### src/rtl/grey_readout.sv
// Reads three asynchronous Johnson-coded decimal digits. Waits for the inputs to settle, converts
// them to binary and hands the digits out one at a time over a valid/ready port.
module grey_readout #(
    parameter int unsigned pTIMEOUT = 64
) (
    input  logic       i_clk,
    input  logic       i_rst,
    input  logic [4:0] i_100,
    input  logic [4:0] i_010,
    input  logic [4:0] i_001,
    input  logic       i_req,
    input  logic       i_ready,
    output logic       o_busy,
    output logic       o_valid,
    output logic [3:0] o_digit,
    output logic [1:0] o_pos,
    output logic [9:0] o_value,
    output logic [1:0] o_err,
    output logic       o_done
);

    localparam int unsigned TimerW = $clog2(pTIMEOUT + 1);
    localparam logic [TimerW-1:0] TimerLast = TimerW'(pTIMEOUT - 1);

    typedef enum logic [1:0] {StIdle, StSettle, StConvert, StEmit} state_e;

    // Returns {invalid, digit}; invalid codes read as digit 4'hF.
    function automatic logic [4:0] johnson_decode(input logic [4:0] code);
        logic [4:0] res;
        case (code)
            5'b00000: res = 5'd0;
            5'b00001: res = 5'd1;
            5'b00011: res = 5'd2;
            5'b00111: res = 5'd3;
            5'b01111: res = 5'd4;
            5'b11111: res = 5'd5;
            5'b11110: res = 5'd6;
            5'b11100: res = 5'd7;
            5'b11000: res = 5'd8;
            5'b10000: res = 5'd9;
            default:  res = 5'b11111;
        endcase
        return res;
    endfunction

    state_e            state_q, state_d;
    logic [14:0]       sync1_q, sync2_q, prev_q;
    logic [14:0]       snap_q, snap_d;
    logic [1:0]        stab_q, stab_d;
    logic [TimerW-1:0] timer_q, timer_d;
    logic [9:0]        acc_q, acc_d;
    logic [9:0]        value_q, value_d;
    logic [1:0]        err_q, err_d;
    logic [1:0]        pos_q, pos_d;
    logic              done_q, done_d;

    logic [4:0]        digit_code;
    logic [4:0]        digit_dec;
    logic [9:0]        acc_times10;
    logic [9:0]        acc_next;

    // pos_q walks 2..0 both while converting and while emitting.
    always_comb begin
        case (pos_q)
            2'd2:    digit_code = snap_q[14:10];
            2'd1:    digit_code = snap_q[9:5];
            default: digit_code = snap_q[4:0];
        endcase
    end

    assign digit_dec   = johnson_decode(digit_code);
    assign acc_times10 = acc_q * 10'd10;
    assign acc_next    = acc_times10 + (digit_dec[4] ? 10'd0 : {6'd0, digit_dec[3:0]});

    always_comb begin
        state_d = state_q;
        snap_d  = snap_q;
        stab_d  = stab_q;
        timer_d = timer_q;
        acc_d   = acc_q;
        value_d = value_q;
        err_d   = err_q;
        pos_d   = pos_q;
        done_d  = 1'b0;
        case (state_q)
            StIdle: begin
                if (i_req) begin
                    state_d = StSettle;
                    stab_d  = 2'd0;
                    timer_d = '0;
                    err_d   = 2'b00;
                end
            end
            StSettle: begin
                timer_d = timer_q + TimerW'(1);
                if (stab_q == 2'd2) begin
                    // prev_q holds the word that matched on three consecutive samples
                    snap_d  = prev_q;
                    state_d = StConvert;
                    acc_d   = 10'd0;
                    pos_d   = 2'd2;
                end else if (timer_q == TimerLast) begin
                    snap_d   = sync2_q;
                    err_d[1] = 1'b1;
                    state_d  = StConvert;
                    acc_d    = 10'd0;
                    pos_d    = 2'd2;
                end else if (sync2_q == prev_q) begin
                    stab_d = stab_q + 2'd1;
                end else begin
                    stab_d = 2'd0;
                end
            end
            StConvert: begin
                acc_d = acc_next;
                if (digit_dec[4]) begin
                    err_d[0] = 1'b1;
                end
                if (pos_q == 2'd0) begin
                    value_d = acc_next;
                    state_d = StEmit;
                    pos_d   = 2'd2;
                end else begin
                    pos_d = pos_q - 2'd1;
                end
            end
            StEmit: begin
                if (i_ready) begin
                    if (pos_q == 2'd0) begin
                        state_d = StIdle;
                        done_d  = 1'b1;
                    end else begin
                        pos_d = pos_q - 2'd1;
                    end
                end
            end
            default: state_d = StIdle;
        endcase
    end

    always_ff @(posedge i_clk) begin
        if (i_rst) begin
            state_q <= StIdle;
            sync1_q <= '0;
            sync2_q <= '0;
            prev_q  <= '0;
            snap_q  <= '0;
            stab_q  <= 2'd0;
            timer_q <= '0;
            acc_q   <= 10'd0;
            value_q <= 10'd0;
            err_q   <= 2'b00;
            pos_q   <= 2'd0;
            done_q  <= 1'b0;
        end else begin
            state_q <= state_d;
            sync1_q <= {i_100, i_010, i_001};
            sync2_q <= sync1_q;
            prev_q  <= sync2_q;
            snap_q  <= snap_d;
            stab_q  <= stab_d;
            timer_q <= timer_d;
            acc_q   <= acc_d;
            value_q <= value_d;
            err_q   <= err_d;
            pos_q   <= pos_d;
            done_q  <= done_d;
        end
    end

    assign o_busy  = (state_q != StIdle);
    assign o_valid = (state_q == StEmit);
    assign o_digit = o_valid ? digit_dec[3:0] : 4'd0;
    assign o_pos   = o_valid ? pos_q : 2'd0;
    assign o_value = value_q;
    assign o_err   = err_q;
    assign o_done  = done_q;

endmodule

### config.mk
export PLATFORM = asap7
export DESIGN_NAME = grey_readout
export DESIGN_NICKNAME = d
export VERILOG_FILES = /design/src/rtl/grey_readout.sv
export SDC_FILE = /design/constraint.sdc
export NUM_CORES = 1
export LEC_CHECK = 0
export BUFFER_PORTS_ARGS = -buffer_cell BUFx2_ASAP7_75t_R
export CAP_MARGIN = 20
export CORE_AREA = 1.2 1.2 15.5 15.7
export CORNER = BC
export CTS_CLUSTER_DIAMETER = 25
export DETAILED_ROUTE_END_ITERATION = 12
export DIE_AREA = 0 0 16.7 16.9
export PLACE_DENSITY = 0.53
export SYNTH_ARGS = -nofsm -noshare
export SYNTH_HDL_FRONTEND = slang
export SYNTH_SLANG_ARGS = --single-unit
### constraint.sdc
# times in ps, capacitances in fF
create_clock -name i_clk -period 330 [get_ports i_clk]
set_input_delay 16.5 -clock i_clk [delete_from_list [all_inputs] [get_ports i_clk]]
set_output_delay 16.5 -clock i_clk [all_outputs]
set_load 3 [all_outputs]
==> Yosys cells after proc, flatten, opt, wreduce, memory -nomap -nowiden <==
Memory sizes are Yosys's and may differ from the RTL's.
Cells that the tools add are included.
{ "word_totals": {"elab_cells": 90, "inputBits": 19, "output_inout_bits": 21, "memories": 1, "mem_bits_ro": 160, "regBits": 96} }
{ "classes": {"eq_ne": 18, "n_reduce_logical": 18, "muxes": 33, "addsub": 4, "n_bitwise": 2, "mul": 1} }
{ "memory_table": {"columns": ["name", "words", "width", "read_ports", "rd_ports_with_merged_regs", "write_ports", "line", "text"], "rows": [
  ["(no name shown)", 32, 5, 1, 0, 0, "30", "case (code)"]
]} }
{ "op_table": {"columns": ["operator", "n"], "rows": [
  ["15-bit two-way mux", 2],
  ["2-bit two-way mux", 14],
  ["10-bit two-way mux", 2],
  ["10-bit case mux with 2 select lines", 1],
  ["2-bit inequality test (second input constant)", 8],
  ["15-bit equality test", 1],
  ["7-bit case mux with 2 select lines", 1],
  ["4-bit AND reduction", 3],
  ["10-bit by 4-bit adder with 10-bit output", 1],
  ["10-bit by 3-bit multiplier with 9-bit output (second input constant)", 1],
  ["5-bit case mux with 2 select lines", 1],
  ["2-bit nonzero test", 5],
  ["2-bit equality test (second input constant)", 4],
  ["4-bit two-way mux", 2],
  ["2-bit case mux with 4 select lines", 1],
  ["2-bit AND reduction", 4],
  ["7-bit by 1-bit adder with 7-bit output (second input constant)", 1],
  ["7-bit by 6-bit equality test with 1-bit output (second input constant)", 1],
  ["7-bit two-way mux", 1],
  ["2-bit case mux with 3 select lines", 1],
  ["5-bit AND reduction", 1],
  ["2-bit by 1-bit equality test with 1-bit output (second input constant)", 2],
  ["2-bit logical NOT", 2],
  ["1-bit two-way mux", 4],
  ["other kinds (10)", 12]
]} }

==> Longest topological paths before layout <==
Gate-level depths: netlist of run 1.
An unclocked memory read counts as a cell.
{ "depth": {"ltp_word": 6, "depth_mapped": 15, "depth_no_buf": 14} }

==> Worst setup path after synthesis of run 1 <==
OpenSTA, ideal clock, no wires.
{ "synth_path": {"path_type": "register to register", "startpoint": "register acc_q[1]", "endpoint": "register value_q[9] (netlist: o_value[9])", "t_required_ps": 315.0, "path_slack_ps": 9.6, "t_arrival_ps": 305.3, "setup_time_ps": 15.0, "stages_incl_launch_ff": 15, "path_buffers": 0, "period_less_slack_ps": 320.4, "cell_sequence": "DFFHQNx1 > XOR2x2 > AND2x2 > FAx1 > INVx1 > FAx1 > INVx1 > FAx1 > FAx1 > XNOR2x2 > XNOR2x2 > XNOR2x2 > OR3x1 > NOR3x1 > OR3x1"} }
{ "synth_via": {"elab_chain_cells": 2} }
{ "synth_lines": {"columns": ["item", "line", "text"], "rows": [
  ["from (decl)", "51", "logic [9:0] acc_q, acc_d;"],
  ["from (signal assigned)", "150", "acc_q <= 10'd0;"],
  ["from (signal assigned)", "163", "acc_q <= acc_d;"],
  ["10-bit by 3-bit multiplier with 9-bit output", "72", "assign acc_times10 = acc_q * 10'd10;"],
  ["10-bit by 4-bit adder with 10-bit output", "73", "assign acc_next = acc_times10 + (digit_dec[4] ? 10'd0 : {6'd0, digit_dec[3:0]});"],
  ["to (signal assigned)", "164", "value_q <= value_d;"],
  ["to (decl)", "52", "logic [9:0] value_q, value_d;"]
]} }
Every way passes these cells.
A chain may end at the register's enable or synchronous reset.

==> Final worst setup path of run 1 <==
{ "layout_path": {"startpoint": "register acc_q[2]", "endpoint": "register value_q[9] (netlist: o_value[9])"} }
The elaborated chain is that of the path after synthesis.

==> results by group, run 1 <==
Yosys
  • Net Count, Synth: 542
  • Cell area after synthesis: 70.1 um2
  • Synth area leader: DFFHQNx1
  • Synth Register Bits: 95
  • Synth Area per Inst: 0.135 um2
  • Yosys cell types: 38
  • Post-synth top flop: DFFHQNx1
  • Post-synthesis cell count: 518
  • Synth warn: 1
  • Synth cell count leaders: DFFHQNx1, INVx1, NOR2x1, OA211x2, AND2x2
  • Most frequent cell after synthesis: DFFHQNx1
  • Share of the synthesized area in the top cell type: 39.5%
  • Synth async-reset ratio: 0%
  • Post-synthesis sequential area ratio: 39.5%
  • Largest cells by area after synthesis: DFFHQNx1, NOR2x1, OA211x2

STA
  • Slew headroom: 40.8%
  • Fin Clk Skew: 4.74 ps
  • Worst-Margin Slew: 190 ps
  • # setup viols final: 0
  • Final Hold Fails: 0
  • Tcrit/Tclk final: 95.1%
  • RSZ-0062 raised after global routing: no
  • Max-slew violations: 0
  • Maximum clock rate: 3.19 GHz
  • TNS Setup: 0 ps
  • Post-route minimum period: 314 ps

Floorplanning
  • # IOs: 40
  • Core ar.: 204 um2
  • DIE HEIGHT: 16.9 um
  • Die Area: 282 um2
  • Row count: 53
  • Die Wd: 16.7 um
  • Initial Util: 34.4%

Final layout
  • Final nets: 625
  • Layout Utilization: 39.5%
  • Layout area overhead: 14.9%
  • N_diodes: 0
  • Share of cells above drive strength 1: 42.2%
  • Fin area: 80.6 um2
  • Finished Layout Cells: 712

CTS
  • Clk root buf: BUFx4
  • Worst skew pair latency: 52 ps
  • Max Buffers Root-to-Sink: 2
  • Setup repair bufs after CTS: 0
  • CTS H-tree depth: 3
  • Sink Count: 95
  • Worst-path clk slew: 24 ps
  • CTS tree: done
  • CTS buffer count: 9

Detailed routing
  • Drt wl/cell: 1.74 um
  • Residual DRC: 0
  • Via density: 6.51
  • DRT antenna net count: 0
  • Vias post-DR: 4635
  • First-pass DRT Iterations: 2
  • Post-Route WL: 1240 um
  • DR iter-0 viols: 105

Global route
  • Gr usage total: 5.53%
  • Largest net degree at the start of global routing: 56
  • Number of global-route vias before repair: 4373
  • GRT overflow: 0
  • First-pass GRT wire length: 2070 um

Worst setup path
  • Crit Reg-Reg Endpoint: o_value[9]
  • CP Launch Type: register
  • Critical Path Sink Type: register
  • CP Data Arrival Time: 357 ps
  • Critical Path RT: 373 ps
  • Cell breakdown of the critical path: XOR2x2 > FAx1 > INVx1 > FAx1 > INVx1 > FAx1 > FAx1 > XNOR2x2 > XNOR2x2 > XNOR2x2 > OR3x1 > NOR3x1 > OR3x1
  • WP depth: 13
  • Largest fanout on the critical path: 5
  • Critical Path Max Stage Delay: 55 ps
  • Setup CP Type: reg -> reg
  • CP most frequent cell: FAx1
  • Worst R2R Setup Slack: 16 ps
  • CP delay by family, top: XOR/XNOR gates
  • Critical R2R Launch: acc_q[2]
  • Worst Reg2Reg Path Length in Cells: 13
  • Critical-path top delay cell: DFFHQNx1
  • Buf/Inv on CP: 2

Worst hold path
  • Hold EP: o_done
  • Min-Delay Path Depth: 4
  • Hold Path Class: in -> reg
  • Hold path start: i_ready

Placed design
  • PortBufs: 39
  • Hpwl dp: 899 um
  • Dpl cells: 648
  • Placed standard-cell area: 74.8 um2
  • Gpl congestion: 0.528

Outcome
  • Status: finished, final reports clean

Flow run
  • Max Cap Violations: 0

Power and ir drop
  • Leakage: 51.2 nW
  • Tot Pwr: 0.785 mW
  • Pwr/cell area: 9740 nW/um2
  • Worst IR Drop VDD: 2580 uV
[per-stage QoR]
stage / setup WS (ps) / hold slack (ps)
2_1_floorplan: 9.64 / 18.7
3_3_place_gp: 17.7 / 30.2
3_5_place_dp: 14.2 / 30.3
4_1_cts: 15.6 / 4.87
5_1_grt: 3.93 / 4.07
6_report: 16.3 / 5.86
[final cells by class]
cell class                 count  area [um2]
clock buffer                  10        1.15
clock inverter                 6        1.12
fill                         987         123
inverter                      56        2.49
multi-input combinational    338        37.4
sequential                    95        27.7
tap                          106        3.09
timing repair buffer         101        7.63
[registers in the layout (all words and copies together), names as in the netlist]
| register | flops |
|---|---|
| pos_q | 2 |
| o_value | 10 |
| sync2_q | 15 |
| stab_q | 2 |
| o_err | 2 |
| acc_q | 9 |
| sync1_q | 15 |
| timer_q | 7 |
| prev_q | 15 |
| snap_q | 15 |
| o_done | 1 |
| state_q | 2 |
[power by group]
group          switching, mW  internal (mW)  leakage [nW]  total [mW]
combinational         0.0256         0.0318          34.2      0.0574
clock                  0.176          0.105          1.51       0.280
sequential           0.00871          0.438          15.5       0.447
total                  0.210          0.575          51.2       0.785
[layer usage]
layer / GRT usage, % / wire, um
M5: 1.49 / 27
M7: 0 / 0
M6: 0 / 0
M3: 11.0 / 612
M2: 12.7 / 533
M4: 1.71 / 67
[cell families (layout without fill, tap and decap cells)]
logic type               Yosys count  after routing  synth area share, %
buffers and inverters             85            173                 7.17
adder cells (fa/ha/maj)            6              6                 1.64
flip-flops                        95             95                 39.5
AO/OA/AOI/OAI                    141            141                 24.6
XOR/XNOR                          26             26                 5.95
AND/OR/NAND/NOR                  165            165                 21.1
[placed cells by master, fill, tap and decap left out, drive strengths merged]
cell type / Yosys / layout
OA22: 2 / 2
OA211: 39 / 39
OAI21: 6 / 6
MAJ: 1 / 1
AOI211: 16 / 16
NOR2: 54 / 54
OR2: 13 / 13
FA: 5 / 5
AO32: 5 / 5
OR4: 10 / 10
OR3: 19 / 19
AND5: 1 / 1
DFFHQN: 95 / 95
CKINVDC: 0 / 2
INV: 56 / 60
OA21: 16 / 16
AO21: 29 / 29
AND3: 6 / 6
BUF: 29 / 111
AOI21: 6 / 6
NAND2: 26 / 26
AO211: 3 / 3
XNOR2: 11 / 11
AO221: 5 / 5
OR5: 1 / 1
AND2: 34 / 34
AO22: 4 / 4
AO222: 1 / 1
XOR2: 15 / 15
OAI22: 9 / 9
NOR3: 1 / 1
[timing repair]
action,in CTS,in global routing
hold endpoints to repair,21,0
hold buffers,48,0
resized for setup,0,0
[tightest hold or removal path: stages]
cell and delay (ps):
BUFx2 10, BUFx2 13, BUFx2 14, AND5x1 16
[worst max path at each step]
stage	from	end	slack (ps)
floorplan	acc_q[1]	o_value[9]	10
global placement	acc_q[2]	o_value[9]	18
detailed placement	acc_q[2]	o_value[9]	14
CTS	acc_q[2]	o_value[9]	16
global route	acc_q[2]	o_value[9]	4
finish	acc_q[2]	o_value[9]	16
Power figures use the tool's default switching activity.
==> inputs of run 2 (changes only) <==
--- a/config.mk
+++ b/config.mk
@@ -7,12 +7,13 @@
 export LEC_CHECK = 0
 export BUFFER_PORTS_ARGS = -buffer_cell BUFx2_ASAP7_75t_R
 export CAP_MARGIN = 20
-export CORE_AREA = 1.2 1.2 15.5 15.7
+export CORE_AREA = 1.2 1.2 12.6 12.8
 export CORNER = BC
 export CTS_CLUSTER_DIAMETER = 25
 export DETAILED_ROUTE_END_ITERATION = 12
-export DIE_AREA = 0 0 16.7 16.9
-export PLACE_DENSITY = 0.53
+export DIE_AREA = 0 0 13.8 14
+export HOLD_SLACK_MARGIN = 5.0
+export PLACE_DENSITY = 0.76
 export SYNTH_ARGS = -nofsm -noshare
 export SYNTH_HDL_FRONTEND = slang
 export SYNTH_SLANG_ARGS = --single-unit
==> constraint.sdc (replaced) <==
# times in ps, capacitances in fF
create_clock -name i_clk -period 330 [get_ports i_clk]
set_input_delay 0 -clock i_clk [delete_from_list [all_inputs] [get_ports i_clk]]
set_output_delay 0 -clock i_clk [all_outputs]
set_load 3 [all_outputs]
==> run 2 against run 1 <==
Routed wire length fell by 1.7%; clock-buffer cell count up 1; die area shrank 32%; critical path type unchanged; global-route usage grew 2.4 points; worst setup slack got worse by 0.66 ps; critical path depth did not move; highest routed layer unchanged; largest cell class unchanged; clock skew shrank 1.1 ps; core utilization rose by 25 points; register-to-register slack is essentially flat; flip-flop and latch count is the same.
==> results by group, run 2 (synthesized netlist as in run 1, its figures left out) <==
Outcome
  • Status: finished, final reports clean

Worst setup path
  • Worst Setup SP: acc_q[2]
  • Critical-path top delay cell: DFFHQNx1
  • Crit Reg-Reg Endpoint: o_value[9]
  • Critical R2R Launch: acc_q[2]
  • CP most frequent cell: FAx1
  • Worst Reg2Reg Path Length in Cells: 13
  • CP Launch Type: register
  • Cell breakdown of the critical path: XOR2x2 > FAx1 > INVx1 > FAx1 > INVx1 > FAx1 > FAx1 > XNOR2x2 > XNOR2x2 > XNOR2x2 > OR3x1 > NOR3x1 > OR3x1
  • Worst R2R Setup Slack: 16 ps
  • Setup CP Type: reg -> reg
  • Critical Path Sink Type: register
  • Critical Path RT: 373 ps
  • Largest fanout on the critical path: 5
  • CP Data Arrival Time: 357 ps
  • Critical Path Max Stage Delay: 54 ps

STA
  • Fin Clk Skew: 3.69 ps
  • RSZ-0062 raised after global routing: no
  • Post-route minimum period: 314 ps
  • Tcrit/Tclk final: 95.3%
  • Worst-Margin Slew: 162 ps
  • Maximum clock rate: 3.18 GHz
  • TNS Setup: 0 ps
  • Max-slew violations: 0
  • # setup viols final: 0
  • Final Hold Fails: 0
  • Slew headroom: 49.4%

Flow run
  • Max Cap Violations: 0

Final layout
  • Layout area overhead: 18.3%
  • Share of cells above drive strength 1: 45.4%
  • Fin area: 83.0 um2
  • N_diodes: 0
  • Final nets: 660
  • Commonest non-fill, non-tap cell in the layout: BUFx2
  • Most frequent cells in the layout: BUFx2, DFFHQNx1, INVx1
  • Layout Utilization: 64.5%

Global route
  • Number of global-route vias before repair: 4569
  • Gr usage total: 7.89%
  • Largest net degree at the start of global routing: 65
  • First-pass GRT wire length: 2010 um
  • GRT overflow: 0

CTS
  • Setup repair bufs after CTS: 0
  • Clk root buf: BUFx4
  • # resized after CTS: 0
  • Sink Count: 95
  • Worst skew pair latency: 50 ps
  • CTS tree: done
  • CTS buffer count: 9
  • Max Buffers Root-to-Sink: 2
  • Hold_buf cts: 82
  • Worst-path clk slew: 23 ps
  • CTS H-tree depth: 3

Placed design
  • Hpwl dp: 841 um
  • PortBufs: 39
  • Placed standard-cell area: 74.2 um2
  • Gpl congestion: 0.551

Worst hold path
  • Hold EP: sync1_q[7]
  • Hold path start: i_010[2]
  • Hold Path Class: in -> reg
  • Min-Delay Path Depth: 6

Power and ir drop
  • Tot Pwr: 0.813 mW
  • Leakage: 53.1 nW
  • Worst IR Drop VDD: 4010 uV
  • Pwr/cell area: 9790 nW/um2

Floorplanning
  • Core ar.: 129 um2
  • Row count: 42
  • Die Wd: 13.8 um
  • DIE HEIGHT: 14 um
  • # IOs: 40
  • Initial Util: 54.5%
  • Die Area: 193 um2

Detailed routing
  • Residual DRC: 0
  • First-pass DRT Iterations: 3
  • Vias post-DR: 4802
  • Via density: 6.62
  • Drt wl/cell: 1.68 um
  • DR iter-0 viols: 108
  • Post-Route WL: 1220 um
  • DRT antenna net count: 0
run 2: how the worst max path moves through the flow:
stage                       to  slack (ps)  cells after the start
floorplan           o_value[9]          10                     14
global placement    o_value[9]          19                     13
detailed placement  o_value[9]          12                     13
CTS                 o_value[9]          15                     13
global route        o_value[9]           2                     13
finish              o_value[9]          16                     13
run 2: report_power, final:
part	total (mW)	internal [mW]	leakage, nW	switching [mW]
combinational	0.0671	0.0384	35.8	0.0286
sequential	0.447	0.438	15.5	0.00867
clock	0.299	0.127	1.74	0.171
run 2: area by class of cell:
type	instances	area (um2)
multi-input cells	338	37.4
fillers	603	45.6
flip-flops and latches	95	27.7
clock inverters	5	1.28
repair buffers	136	10.2
inverters	56	2.49
well taps	84	2.45
clock buffers	11	1.43
run 2: per-stage QoR:
step | cells | setup WS, ps | hold slack, ps
2_1_floorplan | 518 | 9.64 | 2.15
3_3_place_gp | 626 | 19.1 | 13.7
3_5_place_dp | 626 | 11.9 | 13.8
4_1_cts | 724 | 14.8 | 5.14
5_1_grt | 725 | 2.39 | 5.11
6_report | 725 | 15.7 | 6.88
run 2: per-layer routing:
layer / share of wire, % / track usage, % / vias up / wire, um
M4: 7.5 / 2.15 / 34 / 92
M5: 3.2 / 3.03 / 0 / 39
M3: 49 / 15.8 / 193 / 596
M1: - / - / 1988 / -
M7: 0 / 0 / - / 0
M6: 0 / 0 / 0 / 0
M2: 40 / 17.5 / 2587 / 492
run 2: critical path: cells and delay by family (launching register included):
kind	cells	cell delay (ps)
flip-flops	1	54
XOR/XNOR	4	109
AND/OR/NAND/NOR	3	47
adder cells (fa/ha/maj)	4	72
buffers and inverters	2	25
==> inputs of run 3 (changes only) <==
--- a/config.mk
+++ b/config.mk
@@ -7,13 +7,14 @@
 export LEC_CHECK = 0
 export BUFFER_PORTS_ARGS = -buffer_cell BUFx2_ASAP7_75t_R
 export CAP_MARGIN = 20
-export CORE_AREA = 1.2 1.2 12.6 12.8
+export CORE_AREA = 1.2 1.2 11.7 13.9
 export CORNER = BC
 export CTS_CLUSTER_DIAMETER = 25
 export DETAILED_ROUTE_END_ITERATION = 12
-export DIE_AREA = 0 0 13.8 14
+export DIE_AREA = 0 0 12.9 15.1
+export GPL_TIMING_DRIVEN = 0
 export HOLD_SLACK_MARGIN = 5.0
-export PLACE_DENSITY = 0.76
+export PLACE_DENSITY = 0.75
 export SYNTH_ARGS = -nofsm -noshare
 export SYNTH_HDL_FRONTEND = slang
 export SYNTH_SLANG_ARGS = --single-unit
==> run 3 against run 2 <==
Register-to-register slack lost 13 ps; clock skew shrank 0.53 ps; core utilization shrank 0.24 points; clock-buffer cell count shrank 1; via count grew 0.29%; critical path type unchanged; critical endpoint unchanged; largest cell class unchanged; highest routed layer unchanged.
==> results by group, run 3 (synthesized netlist as in run 1, its figures left out) <==
Outcome
  • Status: finished, final reports clean

CTS
  • Sink Count: 95
  • Max Buffers Root-to-Sink: 2
  • CTS H-tree depth: 3
  • CTS buffer count: 9
  • CTS tree: done
  • Clk root buf: BUFx4
  • Worst-path clk slew: 22 ps
  • Worst skew pair latency: 50 ps

Flow run
  • Max Cap Violations: 0

Detailed routing
  • Via density: 6.51
  • First-pass DRT Iterations: 3
  • M4 routed wirelength: 78 um
  • Residual DRC: 0
  • M2 WL: 450 um
  • DR WL M3: 723 um
  • Drt wl/cell: 1.74 um
  • DRT antenna net count: 0
  • Vias post-DR: 4816
  • Post-Route WL: 1290 um
  • DR iter-0 viols: 109

Placed design
  • Dpl cells: 649
  • Placed standard-cell area: 75.7 um2
  • Pre-CTS WS: -3.35 ps
  • Hpwl dp: 950 um
  • PortBufs: 39
  • Gpl congestion: 0.556

Final layout
  • Share of cells above drive strength 1: 46.1%
  • N_diodes: 0
  • Final nets: 668
  • Commonest non-fill, non-tap cell in the layout: BUFx2
  • Fin area: 83.2 um2
  • Layout area overhead: 18.7%
  • Most frequent cells in the layout: BUFx2, DFFHQNx1, INVx1
  • Finished Layout Cells: 740
  • Fillers: 627

Floorplanning
  • # IOs: 40
  • Core ar.: 129 um2
  • DIE HEIGHT: 15.1 um
  • Row count: 46
  • Initial Util: 54.2%
  • Die Wd: 12.9 um
  • Die Area: 195 um2

Worst setup path
  • Crit path to: o_value[9]
  • CP Launch Type: register
  • Critical Path RT: 372 ps
  • Worst Setup SP: acc_q[1]
  • Critical Path Sink Type: register
  • CP Data Arrival Time: 369 ps
  • Largest fanout on the critical path: 4
  • Crit Reg-Reg Endpoint: o_value[9]
  • Worst Reg2Reg Path Length in Cells: 14
  • Critical R2R Launch: acc_q[1]
  • Worst R2R Setup Slack: 3 ps
  • Setup CP Type: reg -> reg

Power and ir drop
  • Pwr/cell area: 9470 nW/um2
  • Tot Pwr: 0.788 mW
  • Leakage: 54.6 nW
  • Worst IR Drop VDD: 3590 uV

Global route
  • Largest net degree at the start of global routing: 17
  • GRT overflow: 0
  • Gr usage total: 8.38%
  • Number of global-route vias before repair: 4832
  • First-pass GRT wire length: 2140 um

STA
  • Max-slew violations: 0
  • Worst Slack Setup Final: 2.84 ps
  • Maximum clock rate: 3.06 GHz
  • Tcrit/Tclk final: 99.1%
  • # setup viols final: 0
  • Worst-Margin Slew: 90.1 ps
  • Fin Clk Skew: 3.16 ps
  • Post-route minimum period: 327 ps
  • Final Hold Fails: 0
  • RSZ-0062 raised after global routing: yes
  • TNS Setup: 0 ps
  • Slew headroom: 71.8%

Worst hold path
  • Hold Path Class: in -> reg
run 3: cell count changes in the layout (fill, tap and decap cells not counted), moves of 2 or more:
cell and delta:
INVx3 +2, BUFx3 -3, BUFx2 +8, CKINVDCx6p67 -2
run 3: timing repair:
action	CTS	global route
hold buffers	70	0
setup buffers	0	6
gates resized for setup	1	3
pin swaps	0	10
endpoints found under the setup margin	1	1
endpoints found under the hold margin	35	0
run 3: stage by stage:
stage	utilization, %	hold WS, ps
after floorplan	-	2.15
after global placement	58.4	13.7
after detailed placement	58.4	13.8
after CTS	63.8	5.24
after global routing	64.3	5.25
final	64.3	7.40
run 3: critical path: stages (launching register included):
cell and delay (ps):
DFFHQNx2 52, XOR2x2 31, AND2x4 15, FAx1 12
INVx1 15, FAx1 17, INVx1 14, FAx1 22
FAx1 22, XNOR2x2 29, XNOR2x2 21, XNOR2x2 25
OR3x1 22, NOR3x1 9, OR3x1 12
run 3: layout make-up:
cell class	instances	area, um2	area share, %
clock inverters	5	0.481	0.578
plain buffers	29	2.57	3.08
well taps	92	2.68	3.22
clock buffers	10	1.36	1.63
multi-input cells	338	37.5	45.0
inverters	56	2.49	3.00
flip-flops and latches	95	27.7	33.3
repair buffers	115	8.47	10.2
run 3: worst min path at each step:
stage / start / to / cells past startpoint
after detailed placement: i_100[3] / sync1_q[13] / 2
after CTS: i_ready / state_q[1] / 6
after global routing: i_001[1] / sync1_q[1] / 6
final: i_001[1] / sync1_q[1] / 6
after floorplan: i_001[0] / sync1_q[0] / 1
after global placement: i_001[3] / sync1_q[3] / 2
run 3: report_power, final:
| part | internal, mW | switching (mW) |
|---|---|---|
| combinational | 0.0369 | 0.0303 |
| clock | 0.117 | 0.158 |
| sequential | 0.438 | 0.00749 |
| total | 0.593 | 0.195 |
run 3: per-layer routing:
metal	share of wire (%)	global-route usage (%)	vias up
M4	6.1	2.19	34
M1	-	-	2003
M6	0	0	0
M5	2.8	2.90	0
M2	35	15.6	2609
M7	0	0	-
M3	56	19.6	170
